[src/rtl/imem_loader.sv]
// imem_loader: streams a length-prefixed, big-endian byte image into
// instruction memory one 32-bit word per write, and holds the CPU in
// reset until the whole image has landed.
module imem_loader #(
   parameter logic [31:0] BASE_ADDR   = 32'h0000_0000,
   parameter int unsigned MAX_WORDS   = 1024,
   parameter int unsigned COUNT_WIDTH = 16
) (
   input  logic                   clk,
   input  logic                   reset,
   input  logic                   start,
   input  logic [7:0]             byte_in,
   input  logic                   byte_valid,
   output logic                   byte_ready,
   output logic                   mem_we,
   output logic [31:0]            mem_addr,
   output logic [31:0]            mem_data,
   output logic                   busy,
   output logic                   done,
   output logic                   error,
   output logic                   cpu_hold,
   output logic [COUNT_WIDTH-1:0] words_loaded
);

   typedef enum logic [2:0] {
      S_IDLE,
      S_HEADER,
      S_LOAD,
      S_DONE,
      S_ERROR
   } state_t;

   state_t                 state_q, state_d;
   logic [1:0]             idx_q;      // byte position within header/word
   logic [7:0]             hdr_msb_q;  // first header byte
   logic [COUNT_WIDTH-1:0] count_q;    // words promised by the header
   logic [COUNT_WIDTH-1:0] words_q;    // words already written
   logic [23:0]            shift_q;    // earlier bytes of the word in flight
   logic [31:0]            data_q;     // word presented to memory
   logic [31:0]            addr_q;
   logic                   we_q;

   logic        accept;
   logic        restart;
   logic        last_wr;
   logic [15:0] hdr_word;

   assign accept   = byte_valid && byte_ready;
   assign restart  = start && (state_q == S_IDLE || state_q == S_DONE || state_q == S_ERROR);
   assign hdr_word = {hdr_msb_q, byte_in};
   // The write of the final word closes the load; no byte may be taken then.
   assign last_wr  = (state_q == S_LOAD) && we_q && ((words_q + COUNT_WIDTH'(1)) == count_q);

   // State register
   always_ff @(posedge clk) begin
      if (reset) state_q <= S_IDLE;
      else       state_q <= state_d;
   end

   // Next-state and status outputs
   always_comb begin
      state_d    = state_q;
      byte_ready = 1'b0;
      busy       = 1'b0;
      done       = 1'b0;
      error      = 1'b0;
      cpu_hold   = 1'b1;
      case (state_q)
         S_IDLE: begin
            if (start) state_d = S_HEADER;
         end
         S_HEADER: begin
            byte_ready = 1'b1;
            busy       = 1'b1;
            if (accept && idx_q[0]) begin
               if (hdr_word == 16'd0)                   state_d = S_DONE;
               else if ({16'd0, hdr_word} > MAX_WORDS)  state_d = S_ERROR;
               else                                     state_d = S_LOAD;
            end
         end
         S_LOAD: begin
            busy       = 1'b1;
            byte_ready = !last_wr;
            if (last_wr) state_d = S_DONE;
         end
         S_DONE: begin
            done     = 1'b1;
            cpu_hold = 1'b0;
            if (start) state_d = S_HEADER;
         end
         S_ERROR: begin
            error = 1'b1;
            if (start) state_d = S_HEADER;
         end
         default: state_d = S_IDLE;
      endcase
   end

   // Header capture, word assembly and write/address bookkeeping
   always_ff @(posedge clk) begin
      if (reset) begin
         idx_q     <= 2'd0;
         hdr_msb_q <= 8'd0;
         count_q   <= '0;
         words_q   <= '0;
         shift_q   <= 24'd0;
         data_q    <= 32'd0;
         addr_q    <= BASE_ADDR;
         we_q      <= 1'b0;
      end else begin
         we_q <= 1'b0;
         if (restart) begin
            idx_q   <= 2'd0;
            words_q <= '0;
            addr_q  <= BASE_ADDR;
         end
         if (state_q == S_HEADER && accept) begin
            if (!idx_q[0]) begin
               hdr_msb_q <= byte_in;
               idx_q     <= 2'd1;
            end else begin
               count_q <= COUNT_WIDTH'(hdr_word);
               idx_q   <= 2'd0;
            end
         end
         if (state_q == S_LOAD) begin
            // Retire the word written this cycle.
            if (we_q) begin
               addr_q  <= addr_q + 32'd4;
               words_q <= words_q + COUNT_WIDTH'(1);
            end
            // data_q is loaded only on a word's 4th byte, so a byte taken
            // during a write cycle starts the next word without disturbing it.
            if (accept) begin
               shift_q <= {shift_q[15:0], byte_in};
               if (idx_q == 2'd3) begin
                  data_q <= {shift_q, byte_in};
                  we_q   <= 1'b1;
                  idx_q  <= 2'd0;
               end else begin
                  idx_q <= idx_q + 2'd1;
               end
            end
         end
      end
   end

   assign mem_we       = we_q;
   assign mem_addr     = addr_q;
   assign mem_data     = data_q;
   assign words_loaded = words_q;

endmodule

[config.mk]
export PLATFORM = asap7
export DESIGN_NAME = imem_loader
export DESIGN_NICKNAME = d
export VERILOG_FILES = /design/src/rtl/imem_loader.sv
export SDC_FILE = /design/constraint.sdc
export NUM_CORES = 1
export LEC_CHECK = 0
export ABC_AREA = 1
export BUFFER_PORTS_ARGS = -buffer_cell BUFx2_ASAP7_75t_R
export CORE_MARGIN = 1
export CORE_UTILIZATION = 50
export CORNER = BC
export CTS_CLUSTER_SIZE = 28
export DETAILED_ROUTE_END_ITERATION = 6
export PLACE_DENSITY = 0.78
export SYNTH_ARGS = -nofsm -noshare
export SYNTH_HDL_FRONTEND = slang
export SYNTH_SLANG_ARGS = --single-unit
[constraint.sdc]
# times in ps, capacitances in fF
create_clock -name clk -period 660 [get_ports clk]
set_input_delay 66 -clock clk [delete_from_list [all_inputs] [get_ports clk]]
set_output_delay 66 -clock clk [all_outputs]
set_load 2 [all_outputs]
==> results_dict.tcl, run 1 <==
set metrics [dict create \
    seq_area_frac_synth_pct 35.9 \
    rsz0062_at_grt "no" \
    cts_tree "built" \
    start_util_pct 50.8 \
    syn_inst 869 \
    pwr-share-clk_pct 43.0 \
    synth-seq-cells 134 \
    holdPathStages 3 \
    h-tree-depth 4 \
    setup-tns-final_ps 0 \
    synthTopCellsByArea "DFFHQNx1 36%, NOR2x1 7.9%, INVx1 6.9%" \
    grt_overflow 0 \
    ys_types 32 \
    fin_util_pct 57.4 \
    netlist_area_um2 109 \
    cts_resized 0 \
    io_buffers 97 \
    synth_top_area_cell "DFFHQNx1" \
    stdcell_area_um2 123 \
    synth_top_area_share_pct 35.9 \
    p_sw_mw 0.287 \
    post-route-drc-count 0 \
    cts_made_buffers 17 \
    nets 959 \
    clock_sinks 134 \
    netSwitchingFraction_pct 30.2 \
    finalCritPeriodShare_pct 60.7 \
    clkTransAtPathRegs_ps 14 \
    synth-async-reset-ratio_pct 0 \
    p_leak_nw 77.3 \
    worstPathRequired_ps 708 \
    maxSlewHeadroom_pct 30.7 \
    synth_top_flop_cell "DFFHQNx1" \
    cts_setup_buffers 0 \
    outcome "complete, no violations" \
    postCtsHoldBufs 0 \
    root_buffer "BUFx4" \
    area_growth_pct 12.9 \
    dp.cells 1036 \
    antennaDiodeCount 0 \
    r2r_cells 13 \
    arrival_ps 449 \
    gp_congestion 0.577 \
    dpl-instance-area_um2 116 \
    end_kind "register" \
    period_needed_ps 401 \
    clock_skew_ps 4.48 \
    hold_violations 0 \
    ir_drop_uv 2350 \
    dr.pass1.iters 3 \
    drv_slew 0 \
    internal_power_mw 0.662 \
    path_class "reg -> reg" \
    core_um2 214 \
    die_x_um 16.8 \
    grt_use_total_pct 8.97 \
    maxCapViolations 0 \
    num_rows 54 \
    die_area_um2 281 \
    routed_wl_mm 2.03 \
    grt_pass1_vias 6838 \
    fin_cells 1068 \
    grt_pass1_wl_mm 3.30 \
    avgViaCountPerCell 6.85 \
    clock_latency_ps 63 \
    setup_viol 0 \
    num_vias 7317 \
    hp-class "in -> reg" \
    wire_per_inst_um 1.90 \
    max_clock_freq_mhz 2500 \
    critPathMaxFanout 77 \
    power_per_cell_area_mw_per_mm2 7720 \
    power_frac_comb_pct 19.2 \
    tightest_slew_ps 222 \
    drtIter0Drc 170 \
    io_pins 98 \
    hpwl_mm 1.46 \
    startpoint_type "register" \
    pwr-share-seq_pct 37.7 \
    synthTopCellsByCount "171 x INVx1, 134 x DFFHQNx1, 98 x NOR2x1" \
    syn_nets 881 \
    die_y_um 16.8 \
    antenna_left 0 \
    yosysWarningCount 1 \
    drive_gt1_share_pct 25.9 \
    clock_path_buffers 2 \
    grt_start_max_net_pins 78 \
    avgSynthCellArea_um2 0.125 \
    synth.most_common_cell "INVx1" \
]
==> metrics by stage <==
| step | hold WS [ps] | power (mW) | setup slack (ps) |
|---|---|---|---|
| after floorplan | 39.0 | 0.531 | 358 |
| after global placement | 39.5 | 0.547 | 298 |
| after detailed placement | 39.9 | 0.548 | 294 |
| after CTS | 21.6 | 0.950 | 261 |
| after global routing | 20.1 | 0.971 | 247 |
| final | 21.8 | 0.949 | 259 |
==> path summary, 6_finish.rpt <==
kind / startpoint / endpoint / slack (ps)
worst max-delay path: state_q[2] / shift_q[5] / 259
worst max register to register: state_q[2] / shift_q[5] / 259
worst min-delay path: byte_in[1] / mem_data[1] / 22
worst min register to register: shift_q[2] / shift_q[10] / 37
==> state kept, by name, summed over array words and instances, names as in the netlist <==
signal	count
mem_data	32
mem_we	1
count_q	16
idx_q	2
mem_addr	32
words_loaded	16
state_q	3
hdr_msb_q	8
shift_q	24
==> cells by family after synthesis <==
family | count (synthesis) | synth area share (%)
buffers and inverters | 218 | 10.7
and+or+nand+nor | 294 | 28.0
DFF | 134 | 35.9
xor gates and xnor gates | 14 | 2.08
AOI/OAI and AO/OA | 209 | 23.3
==> final cells by class <==
class                           instances  area [µm²]
Tap cell                              108        3.15
Fill cell                            1079        91.2
Timing Repair Buffer                  102        7.57
Clock buffer                           23        5.63
Inverter                              175        7.71
Clock inverter                          9        1.65
Sequential cell                       134        39.1
Multi-Input combinational cell        517        58.2
==> routing by layer <==
| metal | share of wire [%] | routed length [µm] | GRT usage (%) | vias to the layer above |
|---|---|---|---|---|
| M7 | 0 | 0 | 0 | - |
| M6 | 0 | 0 | 0 | 0 |
| M5 | 2.5 | 51 | 2.13 | 0 |
| M4 | 8.1 | 165 | 2.66 | 78 |
| M3 | 49 | 993 | 18.1 | 367 |
| M2 | 40 | 820 | 20.9 | 3919 |
| M1 | - | - | - | 2953 |
==> power by group through the flow <==
| stage | combinational, mW | sequential, mW | clock [mW] |
|---|---|---|---|
| after global routing | 0.190 | 0.359 | 0.421 |
| after global placement | 0.179 | 0.368 | 0 |
| after detailed placement | 0.180 | 0.368 | 0 |
| after floorplan | 0.165 | 0.366 | 0 |
| final | 0.183 | 0.358 | 0.408 |
| after CTS | 0.182 | 0.358 | 0.410 |
==> layout by cell type (no fill, tap or decap), drive strengths merged <==
cell     count
AND2        35
AND3        30
AND4         8
AO21        18
AO32        16
AOI21       48
AOI211      30
BUF        125
CKINVDC      3
DFFHQN     134
INV        181
NAND2       68
NAND3       36
NOR2       103
NOR3         6
OA21        13
OA211       32
OAI21       52
OR2          1
OR3          3
OR4          2
OR5          2
XNOR2        1
XOR2        13
==> worst max-delay path: stages (launching register included) <==
cell and delay (ps):
DFFHQNx1 43, INVx1 17, NOR2x1 14, NAND2x1 27
NOR2x1 51, AND3x1 26, NAND3x1 13, NOR2x1 13
NAND2x1 17, NOR2x1 11, AOI211x1 14, BUFx6f 35
NOR2x1 25, AOI211x1 15
No activity file was read; power rests on OpenSTA's default activity.
==> inputs of run 2 (changes only) <==
--- a/config.mk
+++ b/config.mk
@@ -5,7 +5,7 @@
 export SDC_FILE = /design/constraint.sdc
 export NUM_CORES = 1
 export LEC_CHECK = 0
-export ABC_AREA = 1
+export ABC_AREA = 0
 export BUFFER_PORTS_ARGS = -buffer_cell BUFx2_ASAP7_75t_R
 export CORE_MARGIN = 1
 export CORE_UTILIZATION = 50
==> constraint.sdc (replaced) <==
# times in ps, capacitances in fF
create_clock -name clk -period 400 [get_ports clk]
set_input_delay 40 -clock clk [delete_from_list [all_inputs] [get_ports clk]]
set_output_delay 40 -clock clk [all_outputs]
set_load 2 [all_outputs]
==> run 2 against run 1 <==
  * Clock skew fell by 0.47 ps
  * Largest power group unchanged
  * Die area fell by 6.3%
  * Critical endpoint is now byte_ready
  * Critical path depth fell by 6
  * Setup slack got worse by 250 ps
  * Wire length fell by 1.6%
==> results_dict.tcl, run 2 <==
set metrics [dict create \
    cts_resized 0 \
    avgSynthCellArea_um2 0.125 \
    clock_skew_ps 4.01 \
    arrival_ps 352 \
    start_util_pct 50.9 \
    path_class "reg -> out" \
    yosysWarningCount 1 \
    critPathMaxFanout 9 \
    num_rows 52 \
    die_x_um 16.2 \
    grt_pass1_vias 6542 \
    nets 885 \
    seq_area_frac_synth_pct 38.6 \
    drive_gt1_share_pct 36.0 \
    holdPathStages 2 \
    avgViaCountPerCell 7.55 \
    synth_top_area_share_pct 38.6 \
    tightest_slew_ps 125 \
    io_buffers 97 \
    synthTopCellsByArea "DFFHQNx1 39%, OA211x2 10%, OR3x1 5.9%" \
    power_per_cell_area_mw_per_mm2 13600 \
    setup-tns-final_ps 0 \
    cts_tree "built" \
    wire_per_inst_um 2.02 \
    postCtsHoldBufs 0 \
    clock_latency_ps 63 \
    grt_overflow 0 \
    period_needed_ps 392 \
    antennaDiodeCount 0 \
    io_pins 98 \
    dr.pass1.iters 4 \
    p_sw_mw 0.407 \
    power_frac_comb_pct 18.1 \
    r2r-end "mem_data[8]" \
    grt_start_max_net_pins 61 \
    r2r_cells 7 \
    grt_use_total_pct 9.14 \
    netlist_area_um2 101 \
    h-tree-depth 4 \
    hpwl_mm 1.39 \
    gp_congestion 0.571 \
    ys_types 38 \
    r2r_slack_ps 50 \
    clkTransAtPathRegs_ps 12 \
    clock_path_buffers 2 \
    maxCapViolations 0 \
    synth-seq-cells 134 \
    area_growth_pct 12.8 \
    pwr-share-clk_pct 43.2 \
    cts_made_buffers 17 \
    antenna_left 0 \
    syn_inst 808 \
    synth.most_common_cell "DFFHQNx1" \
    worstHoldStart "byte_in[5]" \
    final_cell_mix "134 x DFFHQNx1, 128 x INVx1, 97 x BUFx2, 88 x OA211x2, 68 x OR3x1" \
    layout_commonest_cell "DFFHQNx1" \
    hold_violations 0 \
    startpoint_type "register" \
    synth_top_area_cell "DFFHQNx1" \
    internal_power_mw 1.15 \
    routed_wl_mm 2.00 \
    outcome "complete, no violations" \
    r2r-start "words_loaded[0]" \
    synth_top_flop_cell "DFFHQNx1" \
    netSwitchingFraction_pct 26.1 \
    end_kind "output pin" \
    worstPathRequired_ps 360 \
    core_um2 199 \
    die_area_um2 263 \
    ir_drop_uv 4780 \
    whs_endpoint "hdr_msb_q[5]" \
    hp-class "in -> reg" \
    syn_nets 820 \
    drv_slew 0 \
    drtIter0Drc 250 \
    die_y_um 16.2 \
    post-route-drc-count 0 \
    maxSlewHeadroom_pct 60.9 \
    clock_sinks 134 \
    p_leak_nw 76.6 \
    root_buffer "BUFx4" \
    num_vias 7470 \
    cts_setup_buffers 0 \
    synthTopCellsByCount "134 x DFFHQNx1, 129 x INVx1, 88 x OA211x2" \
    pwr-share-seq_pct 38.8 \
    max_clock_freq_mhz 2550 \
    grt_pass1_wl_mm 3.16 \
    synth-async-reset-ratio_pct 0 \
    fin_util_pct 57.4 \
    setup_viol 0 \
    finalCritPeriodShare_pct 98.0 \
    rsz0062_at_grt "no" \
]
-- run 2: changes by cell type after synthesis, moves of 28 or more --
| cell | previous run | this run |
|---|---|---|
| INVx1 | 171 | 129 |
| OR4x1 | 2 | 51 |
| OR3x1 | 3 | 68 |
| OA211x2 | 32 | 88 |
| AOI21x1 | 48 | 20 |
| OAI21x1 | 52 | 10 |
| NOR2x1 | 98 | 31 |
| NAND3x1 | 29 | 0 |
-- run 2: metal layers --
layer	global-route usage, %	up-vias	wire (µm)
M2	22.3	4050	812
M3	17.2	429	928
M6	0	0	0
M7	0	-	0
M1	-	2935	-
M5	2.02	2	43
M4	3.23	54	212
-- run 2: area by class of cell --
cell class              count  area [µm²]
clock inverters             5       0.394
inverters                 129        5.66
well taps                 104        3.03
clock buffers              27        6.28
repair buffers            106        7.98
flip-flops and latches    134        39.1
multi-input cells         485        51.7
fillers                   986        84.5
-- run 2: kinds of logic after synthesis --
| family | after synthesis | synth area share, % |
|---|---|---|
| AOI/OAI and AO/OA | 193 | 22.6 |
| xor gates and xnor gates | 19 | 3.04 |
| buffers and inverters | 189 | 10.3 |
| DFF | 134 | 38.6 |
| and+or+nand+nor | 273 | 25.5 |
-- run 2: power groups by stage --
| stage | logic (mW) | clock network [mW] | registers, mW |
|---|---|---|---|
| 3_5_place_dp | 0.280 | 0 | 0.620 |
| 5_1_grt | 0.294 | 0.691 | 0.606 |
| 3_3_place_gp | 0.278 | 0 | 0.620 |
| 4_1_cts | 0.281 | 0.676 | 0.604 |
| 2_1_floorplan | 0.258 | 0 | 0.608 |
| 6_report | 0.281 | 0.672 | 0.604 |
-- run 2: how the worst max path moves through the flow --
| stage | cells after the start | endpoint | start |
|---|---|---|---|
| finish | 7 | byte_ready | words_loaded[0] |
| floorplan | 10 | mem_data[23] | words_loaded[4] |
| CTS | 7 | byte_ready | words_loaded[0] |
| global placement | 7 | mem_data[2] | words_loaded[0] |
| detailed placement | 7 | mem_data[9] | words_loaded[0] |
| global route | 7 | byte_ready | words_loaded[0] |
-- run 2: critical path, cell delays in order, from the launching register on --
cell	delay, ps
DFFHQNx1	55
OR5x2	50
OR4x2	45
OR3x2	35
XOR2x1	20
OR5x1	42
AO21x1	23
BUFx2	17
-- run 2: stage by stage --
stage / hold slack (ps) / total power, mW / cells / area, µm² / setup WS, ps
after floorplan: 42.2 / 0.867 / 808 / 101 / 94.0
after global routing: 0.962 / 1.59 / 990 / 114 / 0.327
after detailed placement: 40.4 / 0.900 / 958 / 107 / 47.8
after CTS: 3.95 / 1.56 / 990 / 114 / 4.95
after global placement: 40.3 / 0.898 / 958 / 107 / 52.1
final: 4.61 / 1.56 / 990 / 114 / 8.02
==> inputs of run 3 (changes only) <==
==> constraint.sdc (replaced) <==
# times in ps, capacitances in fF
create_clock -name clk -period 480 [get_ports clk]
set_input_delay 48 -clock clk [delete_from_list [all_inputs] [get_ports clk]]
set_output_delay 48 -clock clk [all_outputs]
set_load 2 [all_outputs]
==> run 3 against run 2 <==
  * First-iteration DRC count decreased by 10%
  * Hold slack improved by 7.1 ps
  * Critical path depth unchanged
  * Setup slack improved by 51 ps
  * Register-to-register slack gained 50 ps
  * Largest power group unchanged
  * Clock power decreased by 20%
==> results_dict.tcl, run 3 (synthesized netlist as in run 2, its figures left out) <==
set metrics [dict create \
    outcome "complete, no violations" \
    p_sw_mw 0.327 \
    postCtsHoldBufs 0 \
    pwr-share-seq_pct 39.6 \
    rsz0062_at_grt "no" \
    power_per_cell_area_mw_per_mm2 11200 \
    tightest_slew_ps 135 \
    startpoint_type "register" \
    maxCapViolations 0 \
    cts_tree "built" \
    pwr-share-clk_pct 42.1 \
    gp_congestion 0.574 \
    max_clock_freq_mhz 2370 \
    dr.pass1.iters 4 \
    nets 880 \
    routed_wl_mm 2.01 \
    num_vias 7371 \
    hp-class "in -> reg" \
    start_util_pct 50.9 \
    die_x_um 16.2 \
    antenna_left 0 \
    arrival_ps 373 \
    area_growth_pct 11.9 \
    p_leak_nw 75.4 \
    setup-tns-final_ps 0 \
    r2r_slack_ps 100 \
    cts_made_buffers 17 \
    wire_per_inst_um 2.04 \
    grt_pass1_vias 6618 \
    drtIter0Drc 224 \
    post-route-drc-count 0 \
    dr.max_layer_used "M5" \
    io_pins 98 \
    path_class "reg -> out" \
    clkTransAtPathRegs_ps 13 \
    cts_setup_buffers 0 \
    internal_power_mw 0.942 \
    m2_length_um 823 \
    num_rows 52 \
    avgViaCountPerCell 7.49 \
    critPathMaxFanout 15 \
    clock_latency_ps 63 \
    hpwl_mm 1.37 \
    power_frac_comb_pct 18.2 \
    cts_resized 0 \
    end_kind "output pin" \
    drive_gt1_share_pct 35.3 \
    die_area_um2 263 \
    maxSlewHeadroom_pct 57.9 \
    clock_sinks 134 \
    wl_m3_um 927 \
    grt_overflow 0 \
    netSwitchingFraction_pct 25.8 \
    grt_use_total_pct 9.26 \
    finalCritPeriodShare_pct 87.8 \
    layout_commonest_cell "DFFHQNx1" \
    period_needed_ps 421 \
    core_um2 199 \
    io_buffers 97 \
    ir_drop_uv 3840 \
    clock_skew_ps 4.54 \
    setup_viol 0 \
    root_buffer "BUFx4" \
    wl_m4_um 200 \
    clock_path_buffers 2 \
    h-tree-depth 4 \
    hold_violations 0 \
    drv_slew 0 \
    worstPathRequired_ps 432 \
    grt_pass1_wl_mm 3.21 \
    antennaDiodeCount 0 \
    holdWs_ps 11.7 \
    die_y_um 16.2 \
    final_cell_mix "134 x DFFHQNx1, 128 x INVx1, 100 x BUFx2, 88 x OA211x2, 68 x OR3x1" \
    grt_start_max_net_pins 59 \
]
[run 3: cell types whose count changed in the layout (fill, tap and decap cells not counted)]
cell	previous run	this run
BUFx3	7	3
BUFx6f	2	1
BUFx2	97	100
OR4x2	2	0
BUFx24	4	2
BUFx12	4	7
INVx3	4	0
BUFx4f	2	1
OR4x1	49	51
[run 3: final timing paths]
kind	end	start	cells past startpoint
min	count_q[1]	byte_in[1]	2
min reg2reg	mem_addr[0]	mem_addr[0]	2
max	byte_ready	words_loaded[0]	7
max reg2reg	idx_q[0]	words_loaded[0]	8
[run 3: through the flow]
step           instances  area [µm²]  setup slack, ps  total power [mW]  utilization, %
2_1_floorplan        808         101              174             0.722               -
3_3_place_gp         953         107              105             0.746            53.8
3_5_place_dp         953         107              105             0.747            53.8
4_1_cts              984         113             61.4              1.27            57.0
5_1_grt              984         113             50.2              1.30            57.0
6_report             984         113             58.8              1.27            57.0
[run 3: layer usage]
| layer | global-route usage, % | vias to the layer above |
|---|---|---|
| M1 | - | 2924 |
| M2 | 22.5 | 3951 |
| M3 | 17.2 | 433 |
| M4 | 3.17 | 63 |
| M5 | 2.59 | 0 |
| M6 | 0 | 0 |
| M7 | 0 | - |
[run 3: layout make-up]
type	instances	area, µm²
Inverter	129	5.66
Sequential cell	134	39.1
Timing Repair Buffer	101	7.48
Multi-Input combinational cell	485	51.6
Tap cell	104	3.03
Clock buffer	30	6.21
Fill cell	996	85.4
Clock inverter	1	0.102
[run 3: worst max-delay path: stages, from the launching register on]
cell and delay (ps):
DFFHQNx1 55, OR4x1 69, OR4x1 49, XNOR2x2 24, OR4x1 24, OR5x1 46, AO21x1 22, BUFx2 16
[run 3: power groups by stage]
stage	registers [mW]	clock network, mW	logic, mW
2_1_floorplan	0.507	0	0.215
3_3_place_gp	0.516	0	0.230
3_5_place_dp	0.517	0	0.230
4_1_cts	0.504	0.537	0.231
5_1_grt	0.506	0.550	0.244
6_report	0.503	0.535	0.231
